$ cat config.mk
export PLATFORM = asap7
export DESIGN_NAME = control_register_pipe
export DESIGN_NICKNAME = d
export VERILOG_FILES = /design/src/rtl/control_register_pipe.sv
export SDC_FILE = /design/constraint.sdc
export NUM_CORES = 1
export LEC_CHECK = 0
export BUFFER_PORTS_ARGS = -buffer_cell BUFx2_ASAP7_75t_R
export CORE_MARGIN = 1.2
export CORE_UTILIZATION = 42
export CORNER = TC
export CTS_CLUSTER_SIZE = 16
export DETAILED_ROUTE_END_ITERATION = 12
export HOLD_SLACK_MARGIN = 10.0
export MAX_ROUTING_LAYER = M5
export PLACE_DENSITY = 0.74
export SKIP_LAST_GASP = 1
export SLEW_MARGIN = 15
export SYNTH_ARGS = -nofsm -noshare
export SYNTH_HDL_FRONTEND = slang
export SYNTH_SLANG_ARGS = --single-unit
$ cat constraint.sdc
# times in ps, capacitances in fF
create_clock -name clk -period 290 [get_ports clk]
set_clock_uncertainty 15 [all_clocks]
set_input_delay 14.5 -clock clk [delete_from_list [all_inputs] [get_ports clk]]
set_output_delay 14.5 -clock clk [all_outputs]
set_load 2 [all_outputs]
$ cat src/rtl/control_register_pipe.sv
//-----------------------------------------------------------------------------
// control_register_pipe
//
// Pipelined microinstruction control register. Sits between the microstore /
// encoder and the datapath plus next-state logic. Each of DEPTH stages holds
// one control word, its transition fields, the state that produced it and a
// valid bit. The pipeline supports stall (hold everything), flush (empty every
// stage to NOP) and a stall watchdog that flags a pipeline held for too long.
//
// Parameters
//   CW_W      datapath control word width
//   NS_W      transition field width (N2..N0, Inv, S1, S0, CR4..CR0)
//   ST_W      state number width
//   DEPTH     number of pipeline stages, 1..4
//   NOP_WORD  control word held by empty, flushed or reset stages
//   STALL_MAX stalled edges before stall_timeout asserts, 1..255
//
// Ports
//   clk            rising-edge clock
//   reset_n        asynchronous active-low reset
//   ctrl_in        control word from the microstore
//   ns_in          transition fields
//   state_in       state that produced this word
//   valid_in       1 = real word, 0 = bubble
//   stall          hold all stages, drop the input word
//   flush          empty all stages (wins over stall)
//   ctrl_out       last-stage control word
//   ns_out         last-stage transition fields
//   state_out      last-stage state
//   valid_out      last stage holds a real word
//   occupancy      number of valid stages, 0..DEPTH
//   stall_timeout  watchdog flag, registered
//   parity_err     (CR_PARITY_EN only) sticky parity error on the last stage
//
// Optional feature
//   Define CR_PARITY_EN to add a per-stage even-parity bit over {ctrl, ns}
//   and the parity_err output. Without it the design has no parity storage.
//-----------------------------------------------------------------------------
module control_register_pipe #(
   parameter int              CW_W      = 40,
   parameter int              NS_W      = 11,
   parameter int              ST_W      = 5,
   parameter int              DEPTH     = 1,
   parameter logic [CW_W-1:0] NOP_WORD  = {CW_W{1'b0}},
   parameter int              STALL_MAX = 15
) (
   input  logic            clk,
   input  logic            reset_n,
   input  logic [CW_W-1:0] ctrl_in,
   input  logic [NS_W-1:0] ns_in,
   input  logic [ST_W-1:0] state_in,
   input  logic            valid_in,
   input  logic            stall,
   input  logic            flush,
   output logic [CW_W-1:0] ctrl_out,
   output logic [NS_W-1:0] ns_out,
   output logic [ST_W-1:0] state_out,
   output logic            valid_out,
   output logic [2:0]      occupancy,
   output logic            stall_timeout
`ifdef CR_PARITY_EN
   ,
   output logic            parity_err
`endif
);

   localparam int         LAST      = DEPTH - 1;
   localparam logic [7:0] STALL_LIM = 8'(STALL_MAX);

   //--------------------------------------------------------------------------
   // Helper functions
   //--------------------------------------------------------------------------

   // Saturating increment for the 8-bit stall watchdog.
   function automatic logic [7:0] sat_inc(input logic [7:0] c);
      return (c == 8'hFF) ? c : c + 8'd1;
   endfunction

   // Population count of the stage valid bits; DEPTH <= 4 fits in 3 bits.
   function automatic logic [2:0] count_valid(input logic [DEPTH-1:0] v);
      logic [2:0] n;
      n = 3'd0;
      for (int k = 0; k < DEPTH; k++) begin
         n = n + {2'b00, v[k]};
      end
      return n;
   endfunction

`ifdef CR_PARITY_EN
   // Even parity: the stored bit makes the XOR over {ctrl, ns, par} zero.
   function automatic logic word_parity(input logic [CW_W-1:0] c,
                                        input logic [NS_W-1:0] n);
      return ^{c, n};
   endfunction
`endif

   //--------------------------------------------------------------------------
   // Stage storage (index 0 = entry stage, LAST = output stage)
   //--------------------------------------------------------------------------
   logic [DEPTH-1:0][CW_W-1:0] ctrl_p;
   logic [DEPTH-1:0][NS_W-1:0] ns_p;
   logic [DEPTH-1:0][ST_W-1:0] state_p;
   logic [DEPTH-1:0]           vld_p;

   // Stage0 entry values: a bubble carries NOP and empty transition fields
   // but still records the state that produced it.
   logic [CW_W-1:0] ctrl_d0;
   logic [NS_W-1:0] ns_d0;

   assign ctrl_d0 = valid_in ? ctrl_in : NOP_WORD;
   assign ns_d0   = valid_in ? ns_in   : {NS_W{1'b0}};

   //--------------------------------------------------------------------------
   // Pipeline registers: stage0 <- inputs, stage k <- stage k-1
   //--------------------------------------------------------------------------
   always_ff @(posedge clk or negedge reset_n) begin
      if (!reset_n) begin
         for (int k = 0; k < DEPTH; k++) begin
            ctrl_p[k]  <= NOP_WORD;
            ns_p[k]    <= {NS_W{1'b0}};
            state_p[k] <= {ST_W{1'b0}};
         end
         vld_p <= {DEPTH{1'b0}};
      end else if (flush) begin
         // Flush empties every stage but leaves the state fields alone so the
         // next-state logic still sees where each slot came from.
         for (int k = 0; k < DEPTH; k++) begin
            ctrl_p[k] <= NOP_WORD;
            ns_p[k]   <= {NS_W{1'b0}};
         end
         vld_p <= {DEPTH{1'b0}};
      end else if (!stall) begin
         ctrl_p[0]  <= ctrl_d0;
         ns_p[0]    <= ns_d0;
         state_p[0] <= state_in;
         vld_p[0]   <= valid_in;
         for (int k = 1; k < DEPTH; k++) begin
            ctrl_p[k]  <= ctrl_p[k-1];
            ns_p[k]    <= ns_p[k-1];
            state_p[k] <= state_p[k-1];
            vld_p[k]   <= vld_p[k-1];
         end
      end
      // stall without flush: every stage holds, the input word is dropped
   end

   //--------------------------------------------------------------------------
   // Outputs straight from the last stage
   //--------------------------------------------------------------------------
   assign ctrl_out  = ctrl_p[LAST];
   assign ns_out    = ns_p[LAST];
   assign state_out = state_p[LAST];
   assign valid_out = vld_p[LAST];
   assign occupancy = count_valid(vld_p);

   //--------------------------------------------------------------------------
   // Stall watchdog
   //--------------------------------------------------------------------------
   logic [7:0] stall_cnt;
   logic [7:0] stall_cnt_nxt;

   // Any edge that is not a pure stall (stall low, or flush) restarts the
   // count; the flag is derived from the next count so it tracks the counter
   // on the same edge.
   assign stall_cnt_nxt = (flush || !stall) ? 8'd0 : sat_inc(stall_cnt);

   always_ff @(posedge clk or negedge reset_n) begin
      if (!reset_n) begin
         stall_cnt     <= 8'd0;
         stall_timeout <= 1'b0;
      end else begin
         stall_cnt     <= stall_cnt_nxt;
         stall_timeout <= (stall_cnt_nxt >= STALL_LIM);
      end
   end

`ifdef CR_PARITY_EN
   //--------------------------------------------------------------------------
   // Parity storage and sticky error flag
   //--------------------------------------------------------------------------
   localparam logic NOP_PAR = ^NOP_WORD;

   logic [DEPTH-1:0] par_p;
   logic             par_d0;
   logic             last_par_bad;

   // Computed from the stored entry word, so bubbles get the NOP parity.
   assign par_d0       = word_parity(ctrl_d0, ns_d0);
   assign last_par_bad = vld_p[LAST] &&
                         (word_parity(ctrl_p[LAST], ns_p[LAST]) != par_p[LAST]);

   always_ff @(posedge clk or negedge reset_n) begin
      if (!reset_n) begin
         par_p      <= {DEPTH{NOP_PAR}};
         parity_err <= 1'b0;
      end else if (flush) begin
         par_p      <= {DEPTH{NOP_PAR}};
         parity_err <= 1'b0;
      end else begin
         if (!stall) begin
            par_p[0] <= par_d0;
            for (int k = 1; k < DEPTH; k++) begin
               par_p[k] <= par_p[k-1];
            end
         end
         parity_err <= parity_err | last_par_bad;
      end
   end
`endif

endmodule

# == After elaboration in Yosys (flattened, before gate mapping) ==
# Index checks and enable logic that the tools add are counted.
# W data, S select, Z words.
# word_totals
regBits,66
in_bits,61
output_inout_bits,61
wordCells,25
# op_classes
n_addsub,1
n_lt_le_gt_ge,1
n_eq_ne,2
mux,10
bitwise_logic,2
n_reduce_logical,3
# ops
op,n
$mux W40,3
$mux W11,3
$mux W8,2
$add A8 B1 Y8 const B,1
$eq A8 B8 Y1 const B,1
$ge A8 B4 Y1 const B,1
$mux W1,2
$ne A2 B1 Y1 const B,1
$not A1 Y1,2
$reduce_and A2 Y1,1
$logic_not A1 Y1,1
$logic_or A1 B1 Y1,1

# == Logic depth before layout (Yosys ltp) ==
# Gate-level depths: netlist (run 1).
# logic_depth
ltp_word,4
depth_mapped,5
depth_no_buf,3

# == Worst setup path before layout (run 1) ==
# Ideal clock, no wire load.
# synth_timing
path_kind,flip-flop to flip-flop
start,reg stall_cnt[0]
end,reg stall_cnt[7]
setup_ps,25.8
arrival_ps,191.0
required_ps,249.2
setup_slack_ps,58.2
stages_incl_launch_ff,5
path_buffers,1
cell_sequence,DFFASRHQNx1 -> OR5x1 -> BUFx3 -> OR3x1 -> AOI21x1
# synth_via
elab_chain_cells,3
word_cells_on_any_way,4
classes_between,add/sub: 1; eq/ne: 1; mux: 2
# synth_rtl
item,line_no,source
from (decl),159,logic [7:0] stall_cnt;
from (signal assigned),172,stall_cnt <= stall_cnt_nxt;
$add A8 B1 Y8 or $eq A8 B8 Y1 (tied branches),76,return (c == 8'hFF) ? c : c + 8'd1;
$mux W8 (*),76,
$mux W8 (*),165,assign stall_cnt_nxt = (flush || !stall) ? 8'd0 : sat_inc(stall_cnt);
via stall_cnt_nxt[7],160,logic [7:0] stall_cnt_nxt;
# Mark *: on every way through the listed nets, which the timed path passes. The rest lies on a longest branch.
# A chain may end at the register's enable or synchronous reset.

# == Worst setup path after layout (run 1) ==
# layout_timing
start,reg stall_cnt[1]
end,reg stall_cnt[7]
# The elaborated chain is that of the path after synthesis.

==> run summary, run 1 <==
Most frequent cells in the layout: BUFx2, DFFASRHQNx1, TIEHIx1, INVx1, AO32x1
Post-CTS Hold Buffers: 101
H-tree levels: 3
Non-Filler Instances: 717
Skew-Pair Late Insertion Delay: 61 ps
Clock Sinks: 66
Synthesized area: 39.40 µm²
Iter 0 DRT Violations: 152
CP Launch Type: flip-flop
Hold Path Sink: ns_out[0]
Starting density of the core: 43.37%
Die Width: 12.08 µm
Largest net degree at the start of global routing: 62
Share of cells above drive strength 1: 57.96%
Ports: 122
Resized Gates After CTS: 0
Wire length on M2: 409 µm
Vias: 4095
Cells after DPL: 480
Fin crit period: 258.5 ps
Drt total wl: 1.252 mm
Leak: 51.55 nW
WHS Path Cells: 5
Sequential area share after synthesis: 63.51%
Netlist cell types: 23
RD Place Congestion: 0.5391
F_max: 3869 MHz
Min-delay src: ns_in[0]
Critical Path Fanout Max: 6
Layout net count: 703
Setup TNS: 0 ps
Core area: 90.83 µm²
Routed length on M4: 146 µm
Row count: 35
Worst reg2reg path depth: 4
Post-DR vias/cell: 5.711
Pre-antenna DRT Iters: 4
Worst-Margin Slew: 191.7 ps
Slew margin rel.: 40.08%
Remaining DRCs: 0
Vias in the first global route: 3431
Clk root buf: BUFx2
Status: completed
Crit-path cells: OR5x1 > OR3x1 > AOI21x1 > BUFx2
Gr usage total: 11.03%
Routed Antenna Nets: 0
Worst Path Arrival: 287 ps
Flop2flop setup slack: 32 ps
Post-DR wirelength/cell: 1.746 µm
Area grow syn2layout: 76.57%
Crit Reg-Reg Startpoint: stall_cnt[1]
Worst-path clk slew: 33 ps
Final setup fails: 0
Crit. End Element: flip-flop
ANT cells: 0
Post-CTS Setup Inserts: 0
Crit path required time: 319 ps
Reg-to-Reg End: stall_cnt[7]
Fin. max-slew vios: 0
GRT overflow: 0
IO buf count: 119
TritonCTS clock tree: built
Die H: 12.08 µm
Die ar.: 146.0 µm²
Critical setup path kind: reg2reg
Hold Path Class: in2reg
Maxcap violations: 0
Peak VDD IR: 0.003003 V
HPWL after detailed placement: 652 µm
Max stage delay on crit path: 83 ps
Fin. Hold Viols: 0
Mapped Cells: 241
TritonCTS Buffers: 9
Synthesized flop and latch total: 66
Max Root-Sink Buffers: 2
Fin crit share: 89.13%
Most common cell after layout, fill and taps aside: BUFx2
Slowest cell on the critical path: DFFASRHQNx1
Synth warn: 1
Power Dens Cells: 6843 nW/µm²
Syn_area_per_cell: 0.1635 µm²
RSZ-0062 raised after global routing: no
M3 WL: 646 µm
First-pass GRT wire length: 1.626 mm
## registers in the layout, summed over array words and instances (netlist names)
signal / cells
ctrl_out: 40
valid_out: 1
stall_timeout: 1
ns_out: 11
state_out: 5
stall_cnt: 8
## layout make-up
| type | count | area, µm² |
|---|---|---|
| fillers | 374 | 21.27 |
| clock buffers | 13 | 1.210 |
| inverters | 60 | 2.624 |
| repair buffers | 345 | 25.34 |
| tie cells | 68 | 2.974 |
| multi-input cells | 92 | 10.10 |
| clock inverters | 3 | 0.2479 |
| flip-flops and latches | 66 | 25.02 |
| well taps | 70 | 2.041 |
## worst max-delay path by stage
stage	start	end	slack [ps]
after global placement	stall_cnt[1]	stall_cnt[4]	52
after global routing	stall_cnt[1]	stall_cnt[7]	30
after detailed placement	stall_cnt[1]	stall_cnt[1]	48
after floorplan	stall_cnt[0]	stall_cnt[7]	58
after CTS	stall_cnt[1]	stall_cnt[3]	41
final	stall_cnt[1]	stall_cnt[7]	32
## metal layers
| layer | part of all wire [%] | global-route usage (%) | vias to the layer above |
|---|---|---|---|
| M1 | - | - | 1563 |
| M2 | 33 | 18.16 | 2161 |
| M3 | 52 | 16.70 | 317 |
| M4 | 12 | 3.954 | 54 |
| M5 | 3.9 | 2.800 | 0 |
| M6 | 0 | - | 0 |
| M7 | 0 | - | - |
## critical path: cells and delay by family, from the launching register on
family / cells / cell delay (ps)
flip-flops: 1 / 83
buffers and inverters: 1 / 20
AND/OR/NAND/NOR: 2 / 109
AO/OA/AOI/OAI: 1 / 13
## cell usage after synthesis (all sizes together)
cell	instances	share of area, %
AND2	2	0.44
AND3	2	0.48
AND5	1	0.30
AO21	4	0.89
AO22	1	0.37
AO32	51	15
AOI21	1	0.30
BUF	21	4.0
DFFASRHQN	66	64
INV	60	6.7
NAND2	2	0.44
NOR2	8	1.8
OA21	6	1.6
OAI21	2	0.59
OR3	6	1.3
OR4	2	0.56
OR5	1	0.30
TIEHI	1	0.11
TIELO	1	0.11
XOR2	3	1.2
## logic make-up after synthesis
group,count (synthesis),synth area share (%)
buffers and inverters,81,10.62
flip-flops,66,63.51
AO/OA/AOI/OAI,65,18.80
AND/OR/NAND/NOR,24,5.625
XOR/XNOR,3,1.221
other,2,0.2221
## per-stage QoR
step | instance area (µm²) | setup slack [ps] | hold WS, ps | util (%) | total power [W]
6_report | 69.56 | 31.53 | 8.683 | 76.58 | 0.0004760
5_1_grt | 69.56 | 29.69 | 3.380 | 76.58 | 0.0004937
3_5_place_dp | 51.99 | 48.26 | 24.50 | 57.24 | 0.0002638
4_1_cts | 60.81 | 40.94 | -46.21 | 66.95 | 0.0004499
2_1_floorplan | 42.28 | 58.23 | -21.66 | - | 0.0002297
3_3_place_gp | 51.99 | 52.21 | 24.17 | 57.24 | 0.0002630
## power by group
part | switching, W | internal [W]
combinational | 0.0000593 | 0.0000683
clock | 0.0000951 | 0.0000713
sequential | 0.00000465 | 0.000177
Power figures use the tool's default switching activity.
==> inputs of run 2 (changes only) <==
Settings changed: CELL_PAD_IN_SITES_DETAIL_PLACEMENT set to 1, CELL_PAD_IN_SITES_GLOBAL_PLACEMENT set to 1, CORE_UTILIZATION 42 to 39, PLACE_DENSITY 0.74 to 0.84, SLEW_MARGIN 15 to 20.
==> run 2 against run 1 <==
Effect of this change: worst setup slack worse by 13 ps; die area up 6.1%; sequential cell count unchanged; final area up 0.84%; power up 8.2%; first-iteration DRC count down 4.6%; routed wire length up 48%; non-clock buffer count up 2; sequential power about the same; worst hold slack worse by 3.9 ps; critical path type unchanged; largest cell class unchanged.
==> run summary, run 2 (synthesized netlist as in run 1, its figures left out) <==
Status: completed
Dominant delay contributor by cell family on the critical path: simple AND/OR/NAND/NOR gates
First-pass GRT wire length: 1.959 mm
WHS Path Cells: 5
Share of cells above drive strength 1: 58.09%
Leak: 52.33 nW
Gr usage total: 13.38%
Fin. Hold Viols: 0
Skew-Pair Late Insertion Delay: 64 ps
Die ar.: 155.0 µm²
Layout net count: 705
Largest net degree at the start of global routing: 67
Crit-path cells: OR5x1 > OR3x1 > AOI21x1 > BUFx2
Core area: 97.10 µm²
Worst reg2reg path depth: 4
IO buf count: 119
Slowest cell on the critical path: DFFASRHQNx1
Most frequent cells in the layout: BUFx2, DFFASRHQNx1, TIEHIx1, INVx1, AO32x1
H-tree levels: 3
Post-DR wirelength/cell: 2.563 µm
Worst Path Arrival: 308 ps
Die Width: 12.45 µm
Clock Sinks: 66
RSZ-0062 raised after global routing: no
Bufs and invs on worst path: 1
Crit. End Element: flip-flop
Vias in the first global route: 3674
Iter 0 DRT Violations: 145
Crit Reg-Reg Startpoint: stall_cnt[0]
CP Launch Type: flip-flop
Crit path required time: 327 ps
Flop2flop setup slack: 19 ps
M3 WL: 935 µm
TritonCTS clock tree: built
Slew margin rel.: 41.72%
Routed Antenna Nets: 0
Area grow syn2layout: 78.05%
Fin crit period: 271.0 ps
Fin. max-slew vios: 0
Non-Filler Instances: 721
Overall Power: 0.0005151 W
Row count: 36
Worst hold slack: 4.812 ps
Min-delay src: ctrl_in[0]
Clk root buf: BUFx2
Max Root-Sink Buffers: 2
Critical Path Fanout Max: 6
Die H: 12.45 µm
ANT cells: 0
RD Place Congestion: 0.5596
Peak VDD IR: 0.002653 V
Starting density of the core: 40.57%
Drt total wl: 1.848 mm
Power Dens Cells: 7343 nW/µm²
Wire length on M2: 582 µm
Final setup fails: 0
Hold Path Class: in2reg
HPWL after detailed placement: 716.6 µm
Resized Gates After CTS: 0
Cells after DPL: 482
Place WS: 43.14 ps
Reg-to-Reg End: stall_cnt[7]
Critical setup path kind: reg2reg
Maxcap violations: 0
Fin crit share: 93.44%
Max stage delay on crit path: 87 ps
Routed length on M4: 246 µm
Largest register FFs: 40
GRT overflow: 0
Setup TNS: 0 ps
PnR worst setup slack: 19.02 ps
F_max: 3690 MHz
TritonCTS Buffers: 9
Hold Path Sink: ctrl_out[0]
Post-DR vias/cell: 6.354
Ports: 122
Remaining DRCs: 0
Most common cell after layout, fill and taps aside: BUFx2
Worst-path clk slew: 37 ps
Worst-Margin Slew: 186.5 ps
Pre-antenna DRT Iters: 4
Vias: 4581
-- run 2: layer usage --
| metal | track usage (%) | vias up | part of all wire, % |
|---|---|---|---|
| M1 | - | 1567 | - |
| M2 | 20.39 | 2438 | 31 |
| M3 | 22.10 | 501 | 51 |
| M4 | 3.538 | 75 | 13 |
| M5 | 3.945 | 0 | 4.5 |
| M6 | - | 0 | 0 |
| M7 | - | - | 0 |
-- run 2: final cells by class --
cell class | count | area [µm²]
fillers | 875 | 26.96
flip-flops and latches | 66 | 25.02
well taps | 72 | 2.100
multi-input cells | 92 | 10.10
inverters | 60 | 2.624
repair buffers | 347 | 25.65
tie cells | 68 | 2.974
clock inverters | 2 | 0.1895
clock buffers | 14 | 1.487
-- run 2: what timing repair did --
action	CTS	global route
hold endpoints to repair	124	124
setup buffers	0	0
hold buffers	102	121
-- run 2: worst register-to-register path, stage by stage, from the launching register on --
cell         delay [ps]
DFFASRHQNx1          87
OR5x1                76
OR3x1                41
AOI21x1              16
BUFx2                23
-- run 2: how the worst max path moves through the flow --
| stage | endpoint | cells after the start | from | slack, ps |
|---|---|---|---|---|
| 2_1_floorplan | stall_cnt[7] | 4 | stall_cnt[0] | 58 |
| 3_3_place_gp | stall_cnt[2] | 3 | stall_cnt[0] | 48 |
| 3_5_place_dp | stall_cnt[1] | 3 | stall_cnt[0] | 43 |
| 4_1_cts | stall_cnt[1] | 3 | stall_cnt[0] | 33 |
| 5_1_grt | stall_cnt[7] | 4 | stall_cnt[1] | 15 |
| 6_report | stall_cnt[7] | 4 | stall_cnt[0] | 19 |
-- run 2: report_power, final --
part	leakage (nW)	internal [W]	switching [W]
combinational	40.5	0.0000696	0.0000655
clock	2.00	0.0000899	0.000107
sequential	9.82	0.000177	0.00000630
-- run 2: per-stage QoR --
step	cell area, µm²	utilization [%]
2_1_floorplan	42.28	-
3_3_place_gp	52.11	53.66
3_5_place_dp	52.11	53.66
4_1_cts	61.22	63.05
5_1_grt	70.14	72.24
6_report	70.14	72.24
==> inputs of run 3 (changes only) <==
Settings changed: RECOVER_POWER set to 25, TNS_END_PERCENT set to 30.
==> run 3 against run 2 <==
Effect of this change: first-iteration DRC count fell by 23%; worst setup slack got worse by 0.33 ps; combinational power barely moved; register-to-register slack barely moved; largest power group unchanged; largest cell class unchanged; clock power barely moved; sequential cell count did not move; global-route usage did not move; maximum frequency fell by 0.12%; critical path depth did not move; sequential share of layout area rose by 0.089 points.
==> run summary, run 3 (synthesized netlist as in run 1, its figures left out) <==
Fin. Hold Viols: 0
Core area: 97.10 µm²
Dominant delay contributor by cell family on the critical path: simple AND/OR/NAND/NOR gates
Drt total wl: 1.857 mm
Worst-path clk slew: 36 ps
H-tree levels: 3
Slowest cell on the critical path: DFFASRHQNx1
Die H: 12.45 µm
IO buf count: 119
Largest register FFs: 40
Largest net degree at the start of global routing: 67
Most common cell after layout, fill and taps aside: BUFx2
TritonCTS Buffers: 9
Fin crit share: 93.55%
Post-CTS Setup Inserts: 0
Slew margin rel.: 2.011%
Leak: 52.02 nW
Post-DR vias/cell: 6.405
Share of cells above drive strength 1: 58.09%
Routed length on M4: 250 µm
Worst Path Arrival: 304 ps
Crit-path cells: OR5x1 > OR3x1 > AOI21x1 > BUFx2
GRT overflow: 0
Pre-antenna DRT Iters: 4
Routed Antenna Nets: 0
Iter 0 DRT Violations: 112
Die Width: 12.45 µm
F_max: 3686 MHz
Overall Power: 0.0005150 W
Area grow syn2layout: 77.61%
Vias in the first global route: 3674
Most frequent cells in the layout: BUFx2, DFFASRHQNx1, TIEHIx1, INVx1, AO32x1
Status: completed
Row count: 36
Max Root-Sink Buffers: 2
Fin. max-slew vios: 0
Crit. End Element: flip-flop
Post-DR wirelength/cell: 2.576 µm
RSZ-0062 raised after global routing: no
Starting density of the core: 40.57%
TritonCTS clock tree: built
M3 WL: 941 µm
CP Launch Type: flip-flop
Maxcap violations: 0
Max stage delay on crit path: 86 ps
Vias: 4618
Gr usage total: 13.38%
Worst-Margin Slew: 313.6 ps
First-pass GRT wire length: 1.959 mm
Hold Path Class: in2reg
Setup TNS: 0 ps
Critical setup path kind: reg2reg
Clock Sinks: 66
RD Place Congestion: 0.5596
Ports: 122
Die ar.: 155.0 µm²
Remaining DRCs: 0
Skew-Pair Late Insertion Delay: 64 ps
Layout net count: 705
Critical Path Fanout Max: 6
Crit path required time: 323 ps
Power Dens Cells: 7360 nW/µm²
ANT cells: 0
HPWL after detailed placement: 716.6 µm
Filler instances: 877
Clk root buf: BUFx2
Bufs and invs on worst path: 1
Fin crit period: 271.3 ps
Final setup fails: 0
Peak VDD IR: 0.002670 V
Wire length on M2: 579 µm
## run 3: what timing repair did
item                      in CTS  in global routing
gates resized for setup        0                  0
hold endpoints to repair     124                124
hold buffers                 102                121
## run 3: power breakdown
part           leakage, nW  total, W  switching, W  internal [W]
logic                 40.2  0.000134     0.0000656     0.0000688
registers             9.82  0.000183    0.00000632      0.000177
clock network         2.00  0.000197      0.000107     0.0000899
## run 3: per-layer routing
metal	part of all wire, %	up-vias	track usage, %
M1	-	1567	-
M2	31	2454	20.39
M3	51	518	22.10
M4	13	79	3.538
M5	4.7	0	3.945
M6	0	0	-
M7	0	-	-
## run 3: final timing paths
kind                            slack, ps          from  depth (start not counted)      endpoint
worst max-delay path                   19  stall_cnt[1]                          4  stall_cnt[7]
worst min-delay path                    4   ctrl_in[20]                          5  ctrl_out[20]
worst max register to register         19  stall_cnt[1]                          4  stall_cnt[7]
worst min register to register         64     valid_out                          2     valid_out
max in group asynchronous             103       reset_n                          7     ns_out[5]
min in group asynchronous              82       reset_n                          7  ctrl_out[31]
## run 3: through the flow
stage,hold slack [ps],worst slack (ps),util [%],instance area (µm²),instances
after detailed placement,24.27,43.14,53.66,52.11,482
final,4.291,18.70,72.06,69.97,721
after global routing,0.8450,14.73,72.06,69.97,721
after floorplan,-21.66,58.23,-,42.28,307
after global placement,24.12,48.36,53.66,52.11,482
after CTS,-46.94,33.38,63.05,61.22,600
## run 3: worst register-to-register path: stages (launching register included)
cell,delay (ps)
DFFASRHQNx1,86
OR5x1,74
OR3x1,42
AOI21x1,16
BUFx2,23
## run 3: cell type report
class | instances | area, µm² | area share (%)
sequential | 66 | 25.02 | 35.76
tap | 72 | 2.100 | 3.001
clock buffer | 14 | 1.487 | 2.125
tie | 68 | 2.974 | 4.251
inverter | 60 | 2.624 | 3.751
multi-input combinational | 92 | 10.10 | 14.44
clock inverter | 2 | 0.1895 | 0.2709
timing repair buffer | 347 | 25.47 | 36.40
